### src/rtl/result_uart_tx.sv
// Frames the 730/850 nm maxima into a 5-byte packet (sync, 3 data bytes, XOR check) sent as async serial, LSB first.
// Start bit appears the cycle after an accepted load; load is ignored while busy, and done overlaps the last stop cycle.
module result_uart_tx #(
  parameter int unsigned CLKS_PER_BIT = 434,
  parameter int unsigned STOP_BITS    = 1,
  parameter logic [7:0]  SYNC_BYTE    = 8'hA5
) (
  input  logic        clk,
  input  logic        rst_n,
  input  logic        load,
  input  logic [11:0] max730,
  input  logic [11:0] max850,
  output logic        tx,
  output logic        busy,
  output logic        done
);

  localparam int unsigned   CW          = (CLKS_PER_BIT > 1) ? $clog2(CLKS_PER_BIT) : 1;
  localparam logic [CW-1:0] BAUD_LAST   = CW'(CLKS_PER_BIT - 1);
  localparam logic [CW-1:0] BAUD_PENULT = CW'(CLKS_PER_BIT - 2);
  localparam logic          STOP_LAST   = (STOP_BITS == 2);
  localparam logic [2:0]    BYTE_LAST   = 3'd4;

  typedef enum logic [1:0] {IDLE, START, DATA, STOP} state_t;

  state_t        state;
  logic [CW-1:0] baud_cnt;
  logic [2:0]    bit_idx;
  logic [2:0]    byte_idx;
  logic          stop_cnt;
  logic [11:0]   lat730;
  logic [11:0]   lat850;
  logic [7:0]    cur_byte;
  logic          baud_end;

  always_comb begin
    cur_byte = SYNC_BYTE;
    case (byte_idx)
      3'd1:    cur_byte = lat730[11:4];
      3'd2:    cur_byte = {lat730[3:0], lat850[11:8]};
      3'd3:    cur_byte = lat850[7:0];
      3'd4:    cur_byte = lat730[11:4] ^ {lat730[3:0], lat850[11:8]} ^ lat850[7:0];
      default: cur_byte = SYNC_BYTE;
    endcase
  end

  assign baud_end = (baud_cnt == BAUD_LAST);

  always_ff @(posedge clk) begin
    if (!rst_n) begin
      state    <= IDLE;
      baud_cnt <= '0;
      bit_idx  <= '0;
      byte_idx <= '0;
      stop_cnt <= 1'b0;
      lat730   <= '0;
      lat850   <= '0;
      tx       <= 1'b1;
      busy     <= 1'b0;
      done     <= 1'b0;
    end else begin
      done <= 1'b0;
      case (state)
        IDLE: begin
          tx   <= 1'b1;
          busy <= 1'b0;
          if (load) begin
            lat730   <= max730;
            lat850   <= max850;
            state    <= START;
            tx       <= 1'b0;
            busy     <= 1'b1;
            baud_cnt <= '0;
            bit_idx  <= '0;
            byte_idx <= '0;
            stop_cnt <= 1'b0;
          end
        end

        START: begin
          if (baud_end) begin
            baud_cnt <= '0;
            bit_idx  <= '0;
            tx       <= cur_byte[0];
            state    <= DATA;
          end else begin
            baud_cnt <= baud_cnt + 1'b1;
          end
        end

        DATA: begin
          if (baud_end) begin
            baud_cnt <= '0;
            if (bit_idx == 3'd7) begin
              state    <= STOP;
              tx       <= 1'b1;
              stop_cnt <= 1'b0;
            end else begin
              bit_idx <= bit_idx + 3'd1;
              tx      <= cur_byte[bit_idx + 3'd1];
            end
          end else begin
            baud_cnt <= baud_cnt + 1'b1;
          end
        end

        STOP: begin
          // Leave one cycle early so done/busy=0 land on the final stop cycle,
          // letting a load in that cycle start the next packet with no gap.
          if (byte_idx == BYTE_LAST && stop_cnt == STOP_LAST && baud_cnt == BAUD_PENULT) begin
            state    <= IDLE;
            busy     <= 1'b0;
            done     <= 1'b1;
            baud_cnt <= '0;
            byte_idx <= '0;
            stop_cnt <= 1'b0;
          end else if (baud_end) begin
            baud_cnt <= '0;
            if (stop_cnt == STOP_LAST) begin
              stop_cnt <= 1'b0;
              byte_idx <= byte_idx + 3'd1;
              state    <= START;
              tx       <= 1'b0;
            end else begin
              stop_cnt <= 1'b1;
            end
          end else begin
            baud_cnt <= baud_cnt + 1'b1;
          end
        end

        default: begin
          state <= IDLE;
          tx    <= 1'b1;
          busy  <= 1'b0;
        end
      endcase
    end
  end

endmodule

### config.mk
export PLATFORM = asap7
export DESIGN_NAME = result_uart_tx
export DESIGN_NICKNAME = d
export VERILOG_FILES = /design/src/rtl/result_uart_tx.sv
export SDC_FILE = /design/constraint.sdc
export NUM_CORES = 1
export LEC_CHECK = 0
export ABC_CLOCK_PERIOD_IN_PS = 352
export BUFFER_PORTS_ARGS = -buffer_cell BUFx2_ASAP7_75t_R
export CORE_MARGIN = 1
export CORE_UTILIZATION = 55
export CORNER = TC
export DETAILED_ROUTE_END_ITERATION = 7
export HOLD_SLACK_MARGIN = 6.0
export PLACE_DENSITY_LB_ADDON = 0.2
export SLEW_MARGIN = 20
export SYNTH_ARGS = -nofsm -noshare
export SYNTH_HDL_FRONTEND = slang
export SYNTH_SLANG_ARGS = --single-unit
### constraint.sdc
# times in ps, capacitances in fF
create_clock -name clk -period 352 [get_ports clk]
set_input_delay 52.8 -clock clk [delete_from_list [all_inputs] [get_ports clk]]
set_output_delay 52.8 -clock clk [all_outputs]
set_load 10 [all_outputs]
==> metrics.cfg, run 1 <==
[status]
status=finished, final reports clean

[worst_setup_path]
slowest_stage=DFFHQNx1
criticalPathCategory=register to register
cp_data_required_time_ps=396
cp_num_buf_inv=1
cp_max_fo=10
path_delay_family=compound AO/OA/AOI/OAI gates
path_cells=INVx1 -> AND2x2 -> AO21x1 -> OR4x1 -> OA211x2 -> AO32x1 -> NOR2x1
critPathMaxStageDelay_ps=84
critPathArrivalTime_ps=364
crit_path_end_kind=register
start_kind=register

[die]
fp.dieArea_um2=106
core-area_um2=66.9
die_x_um=10.3
rows=30
start_util_pct=56.8
ios=30
die_height_um=10.3

[detailed_routing]
wl_per_cell_um=1.71
routed_wl_um=660
via_per_inst=6.94
dr_wl_m3_um=321
drc=0
drt_first_iter_violations=103
antenna_left=0
vias=2685
drt_pass1_iterations=4
drt-m2-wl_um=268
wl_m4_um=52

[place]
dp_slack_ps=34.9
hpwl_um=495
finalWeightedCongestion=0.569
io_buffers=29
placed_cells=379

[timing]
worst_pin_slew_ps=104
finalSetupViolCount=0
worst_slack_ps=32.2
fin_setup_tns_ps=0
skew_ps=5.46
rsz0062_at_grt=false
period_share_pct=90.9
fmax_mhz=3130
post-route-min-period_ps=320
slew_headroom_pct=67.4
slew_violations=0
hold_viol_final=0

[logic_synthesis]
synth_compound_area_share_pct=21.9
synth_xor_area_share_pct=8.44
synth_cell_types=31
ys_ff_latch=44
syn_inst=300
netlist.area_leader.share_pct=33.8
netlist_area_um2=38.0
synth_top_area_cell=DFFHQNx1
synth_area_leaders=DFFHQNx1, NAND2x1, OA211x2
ys_seq_area_share_pct=33.8
syn_nets=327
synth_comb_area_leader=simple AND/OR/NAND/NOR gates
synth_adder_area_share_pct=0
synth.avg_cell_area_um2=0.127
yosys_warnings=1
synth-simple-area-share_pct=29.6

[finish]
fin_nets=353
area_growth_pct=11.1
register_area_um2=12.8
multi_input_area_um2=22.8
final_layout_size_suffix_gt1_share_pct=41.9
n_antenna_cell=0
stdcell_count=387
fillers=369

[clock_tree]
ctsResizeCount=0
clkTransAtPathRegs_ps=40
cts_tree=built
cts_hold_buffers=0
cts_buffer_depth=2
clock-sinks=44
cts_root_buf=BUFx2
cts_buffers=5
cts_htree_levels=2
postCtsSetupBuffers=0
clk_latency_ps=56

[pwr]
p_seq_share_pct=47.0
p_clk_share_pct=25.6
p_sw_share_pct=28.4
combPwrFrac_pct=27.4
peakVddDrop_v=0.00199
power_leakage_uw=0.0372
p_switching_uw=109
cellPowerDensity_nw_per_um2=9090
p_int_uw=275

[global_routing]
track_usage_pct=7.95
first_global_vias=2626
gr-total-overflow=0
grt_start_max_net_pins=33
grt_pass1_wl_um=1130

[hold_path]
worstHoldPathType=input pin to register

[flow_run]
maxCapViolations=0

-- final timing paths --
check / depth (start not counted) / slack, ps / endpoint / start
setup reg to reg: 7 / 32 / tx / byte_idx[0]
hold reg to reg: 1 / 67 / baud_cnt[8] / baud_cnt[8]
hold / removal: 2 / 22 / lat730[5] / max730[5]
setup / recovery: 7 / 32 / tx / byte_idx[0]
-- power groups by stage --
stage	Sequential, uW	Clock (uW)	Combinational, uW
2_1_floorplan	185	0	93.5
3_3_place_gp	187	0	104
3_5_place_dp	187	0	105
4_1_cts	180	99.8	105
5_1_grt	182	104	110
6_report	180	98.1	105
-- layout by cell type (no fill, tap or decap), types with 4 or more instances in the layout --
| cell type | count |
|---|---|
| XNOR2x2 | 17 |
| INVx1 | 18 |
| AND4x1 | 8 |
| AND2x2 | 19 |
| AND3x1 | 9 |
| BUFx2 | 35 |
| BUFx3 | 10 |
| OA211x2 | 29 |
| OA21x2 | 8 |
| OAI21x1 | 5 |
| DFFHQNx1 | 44 |
| AO21x1 | 15 |
| AO32x1 | 6 |
| NAND2x1 | 42 |
| OR4x1 | 14 |
| NOR2x1 | 8 |
| AOI21x1 | 4 |
| OR3x1 | 9 |
| OR2x2 | 4 |
-- per-layer routing --
| layer | GRT usage (%) | share of wire [%] |
|---|---|---|
| M7 | 0 | 0 |
| M3 | 15.9 | 49 |
| M4 | 2.58 | 7.9 |
| M6 | 0 | 0 |
| M5 | 2.10 | 2.6 |
| M2 | 17.9 | 41 |
-- worst register-to-register path: stages, from the launching register on --
cell and delay (ps):
DFFHQNx1 84, INVx1 47, AND2x2 34, AO21x1 23
OR4x1 41, OA211x2 39, AO32x1 32, NOR2x1 10
-- flip-flops by register name, indices dropped and copies added, names as in the netlist, 2 cells and up --
signal,cells
lat730,12
lat850,12
baud_cnt,9
bit_idx,3
byte_idx,3
state,2
-- logic make-up (layout without fill, tap and decap cells) --
logic type,after synthesis,after routing
compound gates,75,75
xor+xnor,20,20
buf+inv,39,66
flops,44,44
simple gates,122,122
-- cell type report --
class                           count  share of cell area [%]
Tap cell                           60                    4.15
Sequential cell                    44                    30.4
Clock buffer                        8                    2.35
Timing Repair Buffer               39                    7.08
Inverter                           19                    2.00
Multi-Input combinational cell    217                    54.0
-- synthesized netlist by cell type, drive strengths merged --
cell / instances
DFFHQN: 44
NAND2: 42
OA211: 29
AND2: 20
BUF: 20
INV: 19
AO21: 17
XNOR2: 17
OR4: 15
AND3: 12
AND4: 9
OR3: 9
NOR2: 8
OA21: 8
AO32: 6
OAI21: 5
AOI21: 4
OR2: 4
AND5: 3
AO22: 3
XOR2: 3
AO221: 2
AOI211: 1
-- per-stage QoR --
stage               power (uW)  hold WS, ps  cell area (um2)  utilization, %
floorplan                  279         63.4             38.0               -
global placement           292         68.3             41.2            61.6
detailed placement         292         68.4             41.2            61.6
CTS                        386         20.0             42.2            63.1
global route               396         16.4             42.2            63.1
finish                     384         21.7             42.2            63.1
Note: power is estimated with default switching activity, not from simulation.
==> inputs of run 2 (changes only) <==
--- a/config.mk
+++ b/config.mk
@@ -7,8 +7,10 @@
 export LEC_CHECK = 0
 export ABC_CLOCK_PERIOD_IN_PS = 352
 export BUFFER_PORTS_ARGS = -buffer_cell BUFx2_ASAP7_75t_R
+export CELL_PAD_IN_SITES_DETAIL_PLACEMENT = 2
+export CELL_PAD_IN_SITES_GLOBAL_PLACEMENT = 2
 export CORE_MARGIN = 1
-export CORE_UTILIZATION = 55
+export CORE_UTILIZATION = 39
 export CORNER = TC
 export DETAILED_ROUTE_END_ITERATION = 7
 export HOLD_SLACK_MARGIN = 6.0
==> run 2 against run 1 <==
Power fell by 5.2%. Worst setup slack lost 0.57 ps. Final area unchanged. Sequential share of layout area unchanged. Core utilization shrank 19 points. First-iteration DRC count shrank 50%. Sequential cell count is the same. Clock power fell by 22%. Final cell count grew 2.8%. Clock skew rose by 0.054 ps. Largest cell class unchanged. Highest routed layer unchanged.
==> metrics.cfg, run 2 (synthesis results as in run 1) <==
[worst_setup_path]
cp_num_buf_inv=1
rr_worst_depth=7
rr_startpoint=byte_idx[1]
slowest_stage=DFFHQNx1
cp_max_fo=11
cp_data_required_time_ps=395
r2r-end=tx
reg2reg_slack_ps=32
start_kind=register
crit_path_end_kind=register
crit_top_cell=AO21x1
path_cells=INVx1 -> AO21x1 -> AO21x1 -> OR4x1 -> OA211x2 -> AO32x1 -> NOR2x1
critPathMaxStageDelay_ps=79
critPathArrivalTime_ps=364
criticalPathCategory=register to register
path_delay_family=compound AO/OA/AOI/OAI gates

[clock_tree]
postCtsSetupBuffers=0
cts_hold_buffers=0
cts_tree=built
cts_buffers=5
cts_htree_levels=2
clock-sinks=44
cts_buffer_depth=2
cts_root_buf=BUFx2
ctsResizeCount=0
clkTransAtPathRegs_ps=41
clk_latency_ps=55

[timing]
hold_viol_final=0
skew_ps=5.52
rsz0062_at_grt=false
slew_headroom_pct=67.8
slew_violations=0
post-route-min-period_ps=320
period_share_pct=91.0
fin_setup_tns_ps=0
finalSetupViolCount=0
worst_pin_slew_ps=103
worst_slack_ps=31.6
fmax_mhz=3120

[finish]
n_antenna_cell=0
fillers=601
fin_nets=353
register_area_um2=12.8
multi_input_area_um2=22.8
reg_top3=lat730 x12, lat850 x12, baud_cnt x9
most-common-layout-cells=DFFHQNx1, NAND2x1, BUFx2
final_layout_size_suffix_gt1_share_pct=41.7
area_growth_pct=11.1
layout_commonest_cell=DFFHQNx1

[detailed_routing]
wl_per_cell_um=1.98
drt_pass1_iterations=2
drc=0
antenna_left=0
routed_wl_um=789
via_per_inst=6.75
vias=2687
drt_first_iter_violations=52

[die]
core-area_um2=95.5
die_x_um=11.9
fp.dieArea_um2=141
rows=36
ios=30
die_height_um=11.9
start_util_pct=39.8

[global_routing]
grt_pass1_wl_um=1290
grt_start_max_net_pins=30
gr-total-overflow=0
first_global_vias=2757
track_usage_pct=7.17

[pwr]
cellPowerDensity_nw_per_um2=8620
peakVddDrop_v=0.00229
power_leakage_uw=0.0367

[hold_path]
hold_end=lat730[6]
whs_path_depth=2
min_from=max730[6]
worstHoldPathType=input pin to register

[flow_run]
maxCapViolations=0

[place]
dp_slack_ps=35.3
io_buffers=29
hpwl_um=601
finalWeightedCongestion=0.556

[status]
status=finished, final reports clean

## run 2: cell types whose count changed in the layout (fill, tap and decap cells not counted), sizes merged
cell | before | now
BUF | 47 | 46
## run 2: area by class of cell
| cell class | instances | area share [%] |
|---|---|---|
| well taps | 72 | 4.98 |
| multi-input cells | 217 | 54.0 |
| inverters | 19 | 2.00 |
| flip-flops and latches | 44 | 30.4 |
| clock buffers | 7 | 1.52 |
| repair buffers | 39 | 7.08 |
## run 2: worst max-delay path by stage
| stage | end | slack (ps) | from | cells past startpoint |
|---|---|---|---|---|
| 4_1_cts | tx | 31 | byte_idx[1] | 7 |
| 2_1_floorplan | baud_cnt[8] | 48 | state[1] | 8 |
| 3_3_place_gp | tx | 42 | byte_idx[1] | 7 |
| 6_report | tx | 32 | byte_idx[1] | 7 |
| 5_1_grt | tx | 21 | byte_idx[1] | 7 |
| 3_5_place_dp | tx | 35 | byte_idx[1] | 7 |
## run 2: through the flow
step           area (um2)  hold WS, ps  instances  util, %  power [uW]
2_1_floorplan        38.0         63.4        300        -         279
3_3_place_gp         41.6         69.2        391     43.5         294
3_5_place_dp         41.6         70.2        391     43.5         295
4_1_cts              42.2         19.8        398     44.2         367
5_1_grt              42.2         15.6        398     44.2         377
6_report             42.2         21.5        398     44.2         364
## run 2: per-layer routing
metal  track usage (%)  vias to the layer above  routed length (um)
M2                16.1                     1489                 349
M5                1.93                        0                  18
M1                   -                     1113                   -
M4                1.98                       17                  31
M7                   0                        -                   0
M3                14.8                       68                 388
M6                   0                        0                   0
## run 2: power by group
group          internal, uW  leakage (uW)  switching [uW]
sequential              166       0.00985            13.6
combinational          58.3        0.0261            48.8
clock                  29.2      0.000716            47.1
==> inputs of run 3 (changes only) <==
--- a/config.mk
+++ b/config.mk
@@ -6,7 +6,8 @@
 export NUM_CORES = 1
 export LEC_CHECK = 0
 export ABC_CLOCK_PERIOD_IN_PS = 352
-export BUFFER_PORTS_ARGS = -buffer_cell BUFx2_ASAP7_75t_R
+export BUFFER_PORTS_ARGS = -buffer_cell BUFx4_ASAP7_75t_R
+export CAP_MARGIN = 10
 export CELL_PAD_IN_SITES_DETAIL_PLACEMENT = 2
 export CELL_PAD_IN_SITES_GLOBAL_PLACEMENT = 2
 export CORE_MARGIN = 1
@@ -19,3 +20,4 @@
 export SYNTH_ARGS = -nofsm -noshare
 export SYNTH_HDL_FRONTEND = slang
 export SYNTH_SLANG_ARGS = --single-unit
+export TNS_END_PERCENT = 100
==> run 3 against run 2 <==
Power is 0.71% higher. Final cell count is 0.50% higher. Clock-buffer cell count is 1 lower. Critical path depth is 1 higher. Die area stayed put. Worst hold slack better by 4.7 ps. Largest cell class unchanged. Largest power group unchanged. Highest routed layer unchanged.
==> metrics.cfg, run 3 (synthesis results as in run 1) <==
[status]
status=finished, final reports clean

[timing]
slew_headroom_pct=63.6
fmax_mhz=3150
worst_pin_slew_ps=116
hold_viol_final=0
slew_violations=0
post-route-min-period_ps=317
fin_setup_tns_ps=0
rsz0062_at_grt=false
period_share_pct=90.1
hold_ws_ps=26.2
finalSetupViolCount=0
skew_ps=6.89

[pwr]
peakVddDrop_v=0.00183
power_leakage_uw=0.0385
cellPowerDensity_nw_per_um2=8490

[finish]
layout_commonest_cell=DFFHQNx1
most-common-layout-cells=DFFHQNx1, NAND2x1, OA211x2, BUFx4, AND2x2
fin_nets=354
final_layout_size_suffix_gt1_share_pct=42.1
fin_util_pct=45.2
n_antenna_cell=0
fillers=623
area_growth_pct=13.5
reg_top3=lat730 x12, lat850 x12, baud_cnt x9

[clock_tree]
cts_hold_buffers=0
cts_htree_levels=2
postCtsSetupBuffers=0
clk_latency_ps=58
cts_root_buf=BUFx2
clock-sinks=44
cts_buffers=5
clkTransAtPathRegs_ps=46
ctsResizeCount=0
cts_tree=built
cts_buffer_depth=2

[worst_setup_path]
rr_startpoint=byte_idx[1]
critPathArrivalTime_ps=358
criticalPathCategory=register to register
crit_path_end_kind=register
cp_data_required_time_ps=392
start_kind=register
cp_max_fo=13
crit_start=byte_idx[1]

[hold_path]
worstHoldPathType=input pin to register
min_from=max730[5]

[detailed_routing]
wl_per_cell_um=1.97
drc=0
wl_m4_um=28
drt_pass1_iterations=2
antenna_left=0
drt_first_iter_violations=41
via_per_inst=6.70
vias=2679
routed_wl_um=786
drt-m2-wl_um=344
dr_wl_m3_um=393

[flow_run]
maxCapViolations=0

[die]
start_util_pct=39.8
fp.dieArea_um2=141
die_height_um=11.9
die_x_um=11.9
ios=30
rows=36
core-area_um2=95.5

[global_routing]
grt_start_max_net_pins=39
track_usage_pct=7.28
first_global_vias=2779
grt_pass1_wl_um=1320
gr-total-overflow=0

[place]
finalWeightedCongestion=0.550
hpwl_um=594
io_buffers=29

run 3: worst paths after layout:
| kind | to | slack (ps) | cells after the start |
|---|---|---|---|
| worst min-delay path | lat730[5] | 26 | 2 |
| worst max-delay path | state[0] | 35 | 8 |
| worst min register to register | baud_cnt[8] | 69 | 1 |
| worst max register to register | state[0] | 35 | 8 |
run 3: power breakdown:
group / switching, uW / total [uW] / internal [uW]
clock network: 52.3 / 75.1 / 22.8
logic: 49.5 / 112 / 62.1
registers: 13.0 / 179 / 166
total: 115 / 366 / 251
run 3: metrics by stage:
step / setup WS (ps) / area, um2 / power [uW] / cells
6_report: 34.8 / 43.1 / 366 / 400
5_1_grt: 23.1 / 43.1 / 379 / 400
4_1_cts: 34.1 / 43.1 / 369 / 400
3_5_place_dp: 40.6 / 42.5 / 299 / 392
3_3_place_gp: 44.9 / 42.5 / 298 / 392
2_1_floorplan: 48.1 / 38.0 / 279 / 300
run 3: final cells by class:
class	instances	area [um2]	share of cell area, %
multi-input cells	217	22.8	52.8
flip-flops and latches	44	12.8	29.7
repair buffers	40	3.92	9.09
well taps	72	2.10	4.87
inverters	19	0.846	1.96
clock buffers	6	0.481	1.12
clock inverters	2	0.175	0.406
run 3: worst max-delay path, cell delays in order (launching register included):
cell      delay (ps)
DFFHQNx1          63
BUFx3             34
AND2x2            34
NAND2x1           21
OR4x1             45
AO221x2           40
AND2x2            24
AO21x1            24
AOI21x1           13
run 3: layer usage:
| metal | track usage (%) | part of all wire, % | vias up |
|---|---|---|---|
| M2 | 16.8 | 44 | 1476 |
| M3 | 15.1 | 50 | 70 |
| M4 | 1.80 | 3.6 | 17 |
| M6 | 0 | 0 | 0 |
| M7 | 0 | 0 | - |
| M5 | 1.54 | 2.4 | 0 |
| M1 | - | - | 1116 |
